`src/rtl/fp_add_sub_issue.sv`:
```
// Operand FIFO feeding an external combinational FP add/sub core, plus a
// registered result slot carrying IEEE-754 classification flags.
module fp_add_sub_issue #(
  parameter int WIDTH     = 32,
  parameter int EXP_BITS  = 8,
  parameter int MANT_BITS = 23,
  parameter int DEPTH     = 4
) (
  input  logic                     clk,
  input  logic                     rst,
  input  logic                     in_valid,
  output logic                     in_ready,
  input  logic [WIDTH-1:0]         in_a,
  input  logic [WIDTH-1:0]         in_b,
  input  logic                     in_op,
  output logic [WIDTH-1:0]         add_a,
  output logic [WIDTH-1:0]         add_b,
  output logic                     add_op,
  input  logic [WIDTH-1:0]         add_result,
  output logic                     out_valid,
  input  logic                     out_ready,
  output logic [WIDTH-1:0]         out_result,
  output logic [3:0]               out_flags,
  output logic [$clog2(DEPTH):0]   count
);

  localparam int PW = $clog2(DEPTH);
  localparam int CW = PW + 1;
  localparam logic [CW-1:0] DEPTH_C = CW'(DEPTH);

  typedef struct packed {
    logic [WIDTH-1:0] a;
    logic [WIDTH-1:0] b;
    logic             op;
  } entry_t;

  entry_t           mem_q [DEPTH];
  logic [PW-1:0]    wr_ptr_q, wr_ptr_d;
  logic [PW-1:0]    rd_ptr_q, rd_ptr_d;
  logic [CW-1:0]    count_q, count_d;
  logic             out_valid_q, out_valid_d;
  logic [WIDTH-1:0] out_result_q, out_result_d;
  logic [3:0]       out_flags_q, out_flags_d;

  logic   push, pop, slot_free, not_empty;
  entry_t head;

  logic [EXP_BITS-1:0]  res_e;
  logic [MANT_BITS-1:0] res_m;

  assign not_empty = (count_q != '0);
  assign in_ready  = (count_q < DEPTH_C) && !rst;
  assign slot_free = !out_valid_q || out_ready;
  assign push      = in_valid && in_ready;
  // Pop uses pre-edge occupancy, so a fresh push into an empty FIFO waits a cycle.
  assign pop       = not_empty && slot_free;

  assign head   = not_empty ? mem_q[rd_ptr_q] : '0;
  assign add_a  = head.a;
  assign add_b  = head.b;
  assign add_op = head.op;

  assign res_e = add_result[WIDTH-2 -: EXP_BITS];
  assign res_m = add_result[MANT_BITS-1:0];

  always_ff @(posedge clk) begin
    if (push) mem_q[wr_ptr_q] <= '{a: in_a, b: in_b, op: in_op};
  end

  always_comb begin
    wr_ptr_d     = wr_ptr_q;
    rd_ptr_d     = rd_ptr_q;
    count_d      = count_q;
    out_valid_d  = out_valid_q;
    out_result_d = out_result_q;
    out_flags_d  = out_flags_q;

    if (push) wr_ptr_d = wr_ptr_q + PW'(1);
    if (pop)  rd_ptr_d = rd_ptr_q + PW'(1);

    case ({push, pop})
      2'b10:   count_d = count_q + CW'(1);
      2'b01:   count_d = count_q - CW'(1);
      default: count_d = count_q;
    endcase

    if (pop) begin
      out_valid_d  = 1'b1;
      out_result_d = add_result;
      // {nan, inf, zero, sign}; denormals only ever report sign.
      out_flags_d  = {(&res_e) && (|res_m),
                      (&res_e) && !(|res_m),
                      !(|res_e) && !(|res_m),
                      add_result[WIDTH-1]};
    end else if (out_valid_q && out_ready) begin
      out_valid_d  = 1'b0;
    end
  end

  always_ff @(posedge clk or posedge rst) begin
    if (rst) begin
      wr_ptr_q     <= '0;
      rd_ptr_q     <= '0;
      count_q      <= '0;
      out_valid_q  <= 1'b0;
      out_result_q <= '0;
      out_flags_q  <= '0;
    end else begin
      wr_ptr_q     <= wr_ptr_d;
      rd_ptr_q     <= rd_ptr_d;
      count_q      <= count_d;
      out_valid_q  <= out_valid_d;
      out_result_q <= out_result_d;
      out_flags_q  <= out_flags_d;
    end
  end

  assign out_valid  = out_valid_q;
  assign out_result = out_result_q;
  assign out_flags  = out_flags_q;
  assign count      = count_q;

endmodule
```
`config.mk`:
```
export PLATFORM = ihp-sg13g2
export DESIGN_NAME = fp_add_sub_issue
export DESIGN_NICKNAME = d
export VERILOG_FILES = /design/src/rtl/fp_add_sub_issue.sv
export SDC_FILE = /design/constraint.sdc
export NUM_CORES = 1
export LEC_CHECK = 0
export BUFFER_PORTS_ARGS = -buffer_cell sg13g2_buf_4
export CAP_MARGIN = 10
export CORE_MARGIN = 25
export CORE_UTILIZATION = 60
export DETAILED_ROUTE_END_ITERATION = 10
export PLACE_DENSITY = 0.95
export SLEW_MARGIN = 10
export SYNTH_ARGS = -nofsm -noshare
export SYNTH_HDL_FRONTEND = slang
export SYNTH_SLANG_ARGS = --single-unit
```
`constraint.sdc`:
```
create_clock -name clk -period 2.6 [get_ports clk]
set_clock_uncertainty 0.2 [all_clocks]
set_input_delay 0.13 -clock clk [delete_from_list [all_inputs] [get_ports clk]]
set_output_delay 0.13 -clock clk [all_outputs]
set_load 0.03 [all_outputs]
```
==> impl_metrics.env, run 1 <==
export IMPL_critPathSlowestCell="nor3_1"
export IMPL_relSlewSlack_pct=81.7
export IMPL_routed_via_density=6.19
export IMPL_netlist_area_leader_share_pct=59.1
export IMPL_numCtsBuffers=47
export IMPL_clock_sinks=303
export IMPL_grt_pass1_wl_um=83200
export IMPL_yosysSeqAreaShare_pct=59.1
export IMPL_final_cell_mix="dfrbpq_1, mux2_1, tiehi"
export IMPL_hold_viol=0
export IMPL_crit_arrival_ns=1.87
export IMPL_track_usage_pct=11.4
export IMPL_antenna_found_initial=0
export IMPL_required_ns=2.27
export IMPL_gp_congestion=0.600
export IMPL_slowest_delay_ns=0.36
export IMPL_final_common_cell="dfrbpq_1"
export IMPL_synth_area_leaders="dfrbpq_1, mux2_1, mux4_1"
export IMPL_io_pins=207
export IMPL_slew_violations=0
export IMPL_critPathBufInv=4
export IMPL_synth_seq_cells=303
export IMPL_root_buffer="buf_8"
export IMPL_grt_pass1_vias=9929
export IMPL_routedWlPerCell_um=38.3
export IMPL_max_freq_mhz=455
export IMPL_clk_pin_slew_ns=0.03
export IMPL_syn_inst=840
export IMPL_area_growth_pct=31.5
export IMPL_dr_first_iter_drc_count=578
export IMPL_cts_max_level=3
export IMPL_p_leak_uw=0.838
export IMPL_cts_tree="built"
export IMPL_cp_max_fo=8
export IMPL_die_area_sq_um=64800
export IMPL_grt_max_degree=9
export IMPL_wl_um=56800
export IMPL_dr_pass1_iters=4
export IMPL_peakVddDrop_uv=13200
export IMPL_synth_area_per_cell_sq_um=29.9
export IMPL_fin_tns_setup_ns=0
export IMPL_ctsResizeCount=0
export IMPL_fillCellCount=1214
export IMPL_clock_latency_ns=0.31
export IMPL_drive_gt1_share_pct=18.4
export IMPL_core_area_sq_um=40900
export IMPL_ys_types=28
export IMPL_status="completed"
export IMPL_cts_path_max_buffers=3
export IMPL_finalSetupViolations=0
export IMPL_utilization_pct=80.8
export IMPL_drc=0
export IMPL_place_hpwl_um=36100
export IMPL_die_w_um=255
export IMPL_tightest_slew_ns=0.459
export IMPL_fin_crit_sh_pct=84.5
export IMPL_post_route_min_period_ns=2.20
export IMPL_critPathKind="flop to primary output"
export IMPL_total_power_uw=21000
export IMPL_start_kind="flop"
export IMPL_die_h_um=255
export IMPL_tap_cells=0
export IMPL_io_buffers=206
export IMPL_end_kind="primary output"
export IMPL_synth_warnings=1
export IMPL_rsz0062_at_grt="false"
export IMPL_diodes=0
export IMPL_rows=53
export IMPL_crit_path_cell_trace="nor3_1 > buf_1 > buf_1 > buf_1 > nor2b_1 > buf_4"
export IMPL_max_cap_violations=0
export IMPL_min_path_type="flop to flop"
export IMPL_start_util_pct=61.5
export IMPL_overflow=0
export IMPL_power_density_nw_per_um2=637
export IMPL_drv_fanout=0
export IMPL_via_count=9192
export IMPL_synth_area_sq_um=25100
export IMPL_worst_path_most_repeated_cell="buf_1"
export IMPL_finalNetCount=1584
export IMPL_synth_largest_area_cell="dfrbpq_1"
export IMPL_route_antenna_remaining_nets=0
export IMPL_cp_top_family="buffers and inverters"
==> layout make-up <==
cell class                      instances  area [sq um]  share of cell area, %
Clock inverter                          1          5.44                 0.0165
Multi-Input combinational cell        472          8900                   26.9
Sequential cell                       303         14800                   45.0
Tie cell                              260          1890                   5.71
Clock buffer                           49          2030                   6.14
Inverter                                1          5.44                 0.0165
Timing Repair Buffer                  398          5360                   16.2
==> worst reg2reg max path, delay by kind of cell, from the launching register on <==
family	cells	stage delay, ns
mux	1	0.19
buf+inv	2	0.41
simple gates	3	0.74
flops	1	0.23
==> cells in the mapped netlist, drive strengths merged <==
master  count
nand3b      2
o21ai       4
mux4       65
inv         1
nor4        7
buf        63
and4        3
a21o        1
tiehi       1
or2         1
a21oi       2
nand2       7
nor2        3
and2        3
xnor2       7
nand2b      1
nor3        3
mux2      292
nor2b      66
nand3       3
dfrbpq    303
nand4       2
==> kinds of logic after synthesis <==
logic type	count (synthesis)	synth area share [%]
AO/OA/AOI/OAI	7	0.267
XOR/XNOR	7	0.404
buffers and inverters	64	5.47
flip-flops	303	59.1
multiplexers	357	30.9
other	1	0.0289
AND/OR/NAND/NOR	101	3.79
==> per-stage QoR <==
step           instance area [sq um]  setup WS, ns  cells  hold slack, ns
5_1_grt                        33000         0.236   1484           0.125
4_1_cts                        33000         0.482   1484          0.0969
6_report                       33000         0.402   1484           0.114
2_1_floorplan                  27000          1.13   1099          0.0591
3_3_place_gp                   29300         0.834   1333          0.0781
3_5_place_dp                   29300         0.764   1333          0.0839
==> worst paths after layout <==
check | start | endpoint | slack (ns) | cells past startpoint
max in group asynchronous | rst | out_result[10] | 1.33 | 5
hold reg to reg | mem_q[0][19] | mem_q[0][19] | 0.11 | 1
setup / recovery | count[0] | add_a[9] | 0.40 | 6
min in group asynchronous | rst | out_result[27] | 0.29 | 3
hold / removal | mem_q[0][19] | mem_q[0][19] | 0.11 | 1
setup reg to reg | count[2] | mem_q[2][31] | 0.72 | 6
==> power by group <==
part	switching [uW]	internal, uW	total [uW]
clock network	1380	2480	3860
logic	3120	3920	7050
registers	933	9200	10100
==> registers in the layout, summed over array words and instances (netlist names) <==
| name | flops |
|---|---|
| mem_q | 260 |
| rd_ptr_q | 2 |
| wr_ptr_q | 2 |
| out_result | 31 |
| count | 3 |
| out_valid | 1 |
| out_flags | 4 |
==> routing by layer <==
metal	GRT usage, %	routed length, um
Metal4	0.566	1880
Metal3	15.7	22400
Metal2	31.0	32500
Metal5	0	0
==> what timing repair did <==
item	CTS	global route
hold buffers	101	0
setup buffers	0	0
endpoints found under the hold margin	302	0
(Power assumes the default switching activity.)
==> inputs of run 2 (changes only) <==
Settings changed: CORE_UTILIZATION 60 to 57, PLACE_DENSITY 0.95 to 0.93.
Clock period 2.6 ns to 2.2 ns, I/O delays scaled along.
==> run 2 against run 1 <==
  * Via count is 5.6% lower
  * Global-route usage down 1.5 points
  * Register-to-register slack got worse by 0.32 ns
  * First-iteration DRC count down 16%
  * Core utilization is 5.0 points lower
  * Flip-flop and latch count did not move
  * Cell area is 0.14% lower
  * Critical endpoint is now add_a[15]
  * Critical path type unchanged
  * Sequential share of layout area rose by 0.062 points
  * Non-clock buffer count fell by 4
==> impl_metrics.env, run 2 (same netlist as run 1, synthesis figures left out) <==
export IMPL_status="completed"
export IMPL_final_cell_mix="dfrbpq_1, mux2_1, tiehi"
export IMPL_max_cap_violations=0
export IMPL_antenna_found_initial=0
export IMPL_required_ns=1.89
export IMPL_drv_fanout=0
export IMPL_route_antenna_remaining_nets=0
export IMPL_max_freq_mhz=496
export IMPL_area_growth_pct=31.3
export IMPL_p_leak_uw=1.01
export IMPL_critPathKind="flop to primary output"
export IMPL_place_hpwl_um=35600
export IMPL_start_util_pct=57.7
export IMPL_die_w_um=260
export IMPL_numCtsBuffers=47
export IMPL_top_layer="Metal4"
export IMPL_drc=0
export IMPL_fin_crit_sh_pct=91.7
export IMPL_dr_first_iter_drc_count=485
export IMPL_metal3_length_um=21200
export IMPL_grt_pass1_vias=9701
export IMPL_largest_register="mem_q"
export IMPL_grt_max_degree=9
export IMPL_dr_pass1_iters=4
export IMPL_clk_pin_slew_ns=0.03
export IMPL_rsz0062_at_grt="false"
export IMPL_critPathSlowestCell="nor3_2"
export IMPL_gp_congestion=0.583
export IMPL_via_count=8679
export IMPL_diodes=0
export IMPL_end_kind="primary output"
export IMPL_cts_path_max_buffers=3
export IMPL_dp_cells=1329
export IMPL_worst_path_most_repeated_cell="buf_1"
export IMPL_largest_reg_flops=260
export IMPL_finalSetupViolations=0
export IMPL_finalNetCount=1580
export IMPL_die_area_sq_um=67600
export IMPL_fin_hold_ws_ns=0.110
export IMPL_tap_cells=0
export IMPL_crit_arrival_ns=1.71
export IMPL_fin_cells=1480
export IMPL_fillCellCount=1414
export IMPL_min_path_type="flop to flop"
export IMPL_io_pins=207
export IMPL_clock_sinks=303
export IMPL_die_h_um=260
export IMPL_relSlewSlack_pct=83.1
export IMPL_drive_gt1_share_pct=18.0
export IMPL_grt_pass1_wl_um=77900
export IMPL_rows=55
export IMPL_root_buffer="buf_8"
export IMPL_power_density_nw_per_um2=745
export IMPL_start_kind="flop"
export IMPL_hold_viol=0
export IMPL_routed_via_density=5.86
export IMPL_post_route_min_period_ns=2.02
export IMPL_tightest_slew_ns=0.423
export IMPL_routedWlPerCell_um=34.8
export IMPL_wl_metal2_um=29200
export IMPL_wl_um=51500
export IMPL_cts_max_level=3
export IMPL_core_area_sq_um=43500
export IMPL_final_common_cell="dfrbpq_1"
export IMPL_clock_latency_ns=0.31
export IMPL_peakVddDrop_uv=12300
export IMPL_slew_violations=0
export IMPL_cts_tree="built"
export IMPL_overflow=0
export IMPL_slowest_delay_ns=0.28
export IMPL_io_buffers=206
export IMPL_crit_path_cell_trace="nor3_2 > buf_1 > buf_1 > buf_1 > nor2b_1 > buf_4"
export IMPL_track_usage_pct=9.90
export IMPL_fin_tns_setup_ns=0
export IMPL_cp_max_fo=8
export IMPL_dr_wl_metal4_um=1030
run 2: cell types whose count changed in the layout (fill, tap and decap cells not counted):
cell	delta
nor3_2	+1
buf_1	+3
buf_2	-5
nor3_1	-1
buf_4	-2
run 2: repair_timing:
action / CTS / global route
setup buffers: 0 / 0
setup endpoints to repair: 0 / 29
hold endpoints to repair: 305 / 0
hold buffers: 101 / 0
resized for setup: 0 / 1
run 2: final timing paths:
path | startpoint | to | slack (ns) | depth (start not counted)
worst min register to register | out_flags[2] | out_flags[2] | 0.11 | 2
worst max-delay path | count[0] | add_a[15] | 0.18 | 6
max in group asynchronous | rst | out_result[17] | 0.94 | 5
worst min-delay path | out_flags[2] | out_flags[2] | 0.11 | 2
worst max register to register | count[2] | mem_q[3][41] | 0.40 | 6
min in group asynchronous | rst | out_result[24] | 0.32 | 3
run 2: power by group:
| part | total (uW) | internal, uW | switching (uW) |
|---|---|---|---|
| Clock | 4510 | 2930 | 1580 |
| Combinational | 8180 | 4630 | 3550 |
| Sequential | 11900 | 10900 | 1000 |
run 2: metal layers:
layer,vias to the layer above,track usage (%)
Metal5,-,0
Metal1,4420,-
Metal2,4139,26.0
Metal4,0,0.151
Metal3,120,14.7
run 2: cell type report:
class                           instances  area [sq um]  area share, %
Clock inverter                          1          5.44         0.0165
Tie cell                              260          1890           5.72
Sequential cell                       303         14800           45.0
Multi-Input combinational cell        472          8900           27.0
Timing Repair Buffer                  394          5310           16.1
Inverter                                1          5.44         0.0165
Clock buffer                           49          2030           6.15
run 2: critical path, delay by kind of cell (launching register included):
family / cells / cell delay [ns]
buf+inv: 4 / 0.80
simple gates: 2 / 0.36
flops: 1 / 0.24
run 2: through the flow:
step | util, % | setup slack, ns | instance area (sq um) | total power (uW)
finish | 75.8 | 0.182 | 33000 | 24600
CTS | 75.8 | 0.0433 | 33000 | 24500
floorplan | - | 0.727 | 27000 | 17000
global placement | 67.3 | 0.432 | 29300 | 19600
global route | 75.8 | 0.0170 | 33000 | 25500
detailed placement | 67.3 | 0.368 | 29300 | 19800
==> inputs of run 3 (changes only) <==
--- a/config.mk
+++ b/config.mk
@@ -6,10 +6,11 @@
 export NUM_CORES = 1
 export LEC_CHECK = 0
+export ABC_AREA = 1
 export BUFFER_PORTS_ARGS = -buffer_cell sg13g2_buf_4
 export CAP_MARGIN = 10
 export CORE_MARGIN = 25
-export CORE_UTILIZATION = 57
+export CORE_UTILIZATION = 58
 export DETAILED_ROUTE_END_ITERATION = 10
-export PLACE_DENSITY = 0.93
+export PLACE_DENSITY = 0.94
 export SLEW_MARGIN = 10
 export SYNTH_ARGS = -nofsm -noshare
==> constraint.sdc (replaced) <==
create_clock -name clk -period 2.2 [get_ports clk]
set_clock_uncertainty 0.2 [all_clocks]
set_input_delay 0.11 -clock clk [delete_from_list [all_inputs] [get_ports clk]]
set_output_delay 0.11 -clock clk [all_outputs]
set_load 0.05 [all_outputs]
==> run 3 against run 2 <==
  * Non-clock buffer count grew 110
  * Cell area grew 5.3%
  * Highest routed layer is now Metal5
  * Hold slack lost 0.022 ns
  * Die area grew 2.0%
  * Flip-flop and latch count is the same
==> impl_metrics.env, run 3 <==
export IMPL_antenna_found_initial=0
export IMPL_area_growth_pct=32.5
export IMPL_max_freq_mhz=489
export IMPL_required_ns=1.89
export IMPL_relSlewSlack_pct=76.6
export IMPL_min_path_type="flop to flop"
export IMPL_cp_max_fo=8
export IMPL_p_leak_uw=0.913
export IMPL_end_kind="primary output"
export IMPL_dp_cells=2134
export IMPL_clk_pin_slew_ns=0.03
export IMPL_synth_top_flop_cell="dfrbpq_1"
export IMPL_power_density_nw_per_um2=762
export IMPL_metal3_length_um=25100
export IMPL_drive_gt1_share_pct=12.9
export IMPL_die_w_um=263
export IMPL_synth_area_per_cell_sq_um=16.5
export IMPL_syn_inst=1588
export IMPL_dr_first_iter_drc_count=1266
export IMPL_drc=0
export IMPL_start_kind="flop"
export IMPL_clock_sinks=303
export IMPL_finalNetCount=2385
export IMPL_tightest_slew_ns=0.586
export IMPL_grt_pass1_vias=13700
export IMPL_cts_tree="built"
export IMPL_crit_arrival_ns=1.73
export IMPL_routed_via_density=6.19
export IMPL_route_antenna_remaining_nets=0
export IMPL_netlist_area_leader_share_pct=56.6
export IMPL_overflow=0
export IMPL_final_cell_mix="o21ai_1, dfrbpq_1, nand2_1"
export IMPL_critPathKind="flop to primary output"
export IMPL_track_usage_pct=12.8
export IMPL_wl_um=68100
export IMPL_largest_reg_flops=260
export IMPL_cts_setup_buffers=0
export IMPL_die_area_sq_um=68900
export IMPL_fin_cells=2285
export IMPL_fin_hold_ws_ns=0.0873
export IMPL_synth_warnings=1
export IMPL_tap_cells=0
export IMPL_clock_latency_ns=0.31
export IMPL_synth_area_sq_um=26200
export IMPL_max_cap_violations=0
export IMPL_rows=55
export IMPL_rsz0062_at_grt="false"
export IMPL_fin_tns_setup_ns=0
export IMPL_io_buffers=206
export IMPL_finalSetupViolations=0
export IMPL_ys_types=23
export IMPL_numCtsBuffers=47
export IMPL_post_route_min_period_ns=2.04
export IMPL_io_pins=207
export IMPL_dr_pass1_iters=5
export IMPL_status="completed"
export IMPL_top_layer="Metal5"
export IMPL_gp_congestion=0.593
export IMPL_largest_register="mem_q"
export IMPL_synth_largest_area_cell="dfrbpq_1"
export IMPL_place_hpwl_um=43200
export IMPL_core_area_sq_um=44000
export IMPL_fin_crit_sh_pct=92.9
export IMPL_hold_viol=0
export IMPL_synth_area_leaders="dfrbpq_1, o21ai_1, nand2_1"
export IMPL_yosysSeqAreaShare_pct=56.6
export IMPL_diodes=0
export IMPL_ys_top_cells_by_count="o21ai_1, dfrbpq_1, nand2_1, inv_1, nand2b_1"
export IMPL_slew_violations=0
export IMPL_drv_fanout=0
export IMPL_wl_metal2_um=35000
export IMPL_root_buffer="buf_8"
export IMPL_synth_most_common_cell="o21ai_1"
export IMPL_cts_max_level=3
export IMPL_dr_wl_metal4_um=7790
export IMPL_synth_seq_cells=303
export IMPL_die_h_um=263
export IMPL_grt_max_degree=9
export IMPL_start_util_pct=59.6
export IMPL_grt_pass1_wl_um=102000
export IMPL_final_common_cell="o21ai_1"
export IMPL_via_count=14100
export IMPL_peakVddDrop_uv=13600
export IMPL_cts_path_max_buffers=3
export IMPL_routedWlPerCell_um=29.8
## run 3: cell count changes after synthesis, moves of 65 or more
cell	delta
a21oi_1	+129
nand3_1	+72
mux2_1	-266
nand2b_1	+132
o21ai_1	+326
nand2_1	+286
mux4_1	-65
inv_1	+142
## run 3: worst paths after layout
path	to	slack (ns)	cells past startpoint	start
setup reg to reg	mem_q[1][11]	0.24	7	count[2]
setup / recovery	add_b[12]	0.16	9	rd_ptr_q[0]
min in group asynchronous	out_result[25]	0.49	4	rst
hold reg to reg	mem_q[2][36]	0.09	2	mem_q[2][36]
hold / removal	mem_q[2][36]	0.09	2	mem_q[2][36]
max in group asynchronous	out_result[19]	0.94	5	rst
## run 3: layout make-up
cell class / instances / area, sq um
Fill cell: 1536 / 9270
Tie cell: 260 / 1890
Inverter: 145 / 802
Timing Repair Buffer: 504 / 6200
Clock inverter: 1 / 5.44
Sequential cell: 303 / 14800
Multi-Input combinational cell: 1023 / 8980
Clock buffer: 49 / 2030
## run 3: where the power goes
| group | total, uW | internal (uW) | switching [uW] |
|---|---|---|---|
| logic | 10000 | 3640 | 6400 |
| clock network | 4600 | 2940 | 1660 |
| registers | 11800 | 10800 | 979 |
| total | 26500 | 17400 | 9040 |
## run 3: timing repair
item                                   in CTS  in global routing
setup endpoints to repair                   0                  7
hold buffers                              101                  0
endpoints found under the hold margin     299                  0
gates resized for setup                     0                  3
## run 3: through the flow
stage	total power (uW)	worst slack, ns	cell area (sq um)	util, %
5_1_grt	27600	0.0111	34700	78.9
6_report	26500	0.157	34700	78.9
4_1_cts	26100	0.154	34700	78.9
2_1_floorplan	17800	0.729	28100	-
3_5_place_dp	21200	0.402	31000	70.6
3_3_place_gp	20800	0.487	31000	70.6
## run 3: routing by layer
layer / GRT usage, % / vias to the layer above
Metal5: 0 / -
Metal4: 2.66 / 23
Metal3: 16.4 / 969
Metal2: 34.4 / 6599
Metal1: - / 6558
## run 3: cell families after synthesis
group / synth area share [%]
and+or+nand+nor: 16.3
AOI/OAI and AO/OA: 16.0
DFF: 56.6
buffers and inverters: 9.08
muxes: 1.80
xor gates and xnor gates: 0.222
other: 0.0277
## run 3: worst max-delay path, stage by stage, from the launching register on
cell and delay [ns]:
dfrbpq_1 0.29, inv_4 0.10, buf_8 0.11, buf_2 0.13, buf_2 0.11, buf_1 0.16
nand2b_1 0.09, nand3_1 0.11, a21oi_1 0.15, buf_4 0.17
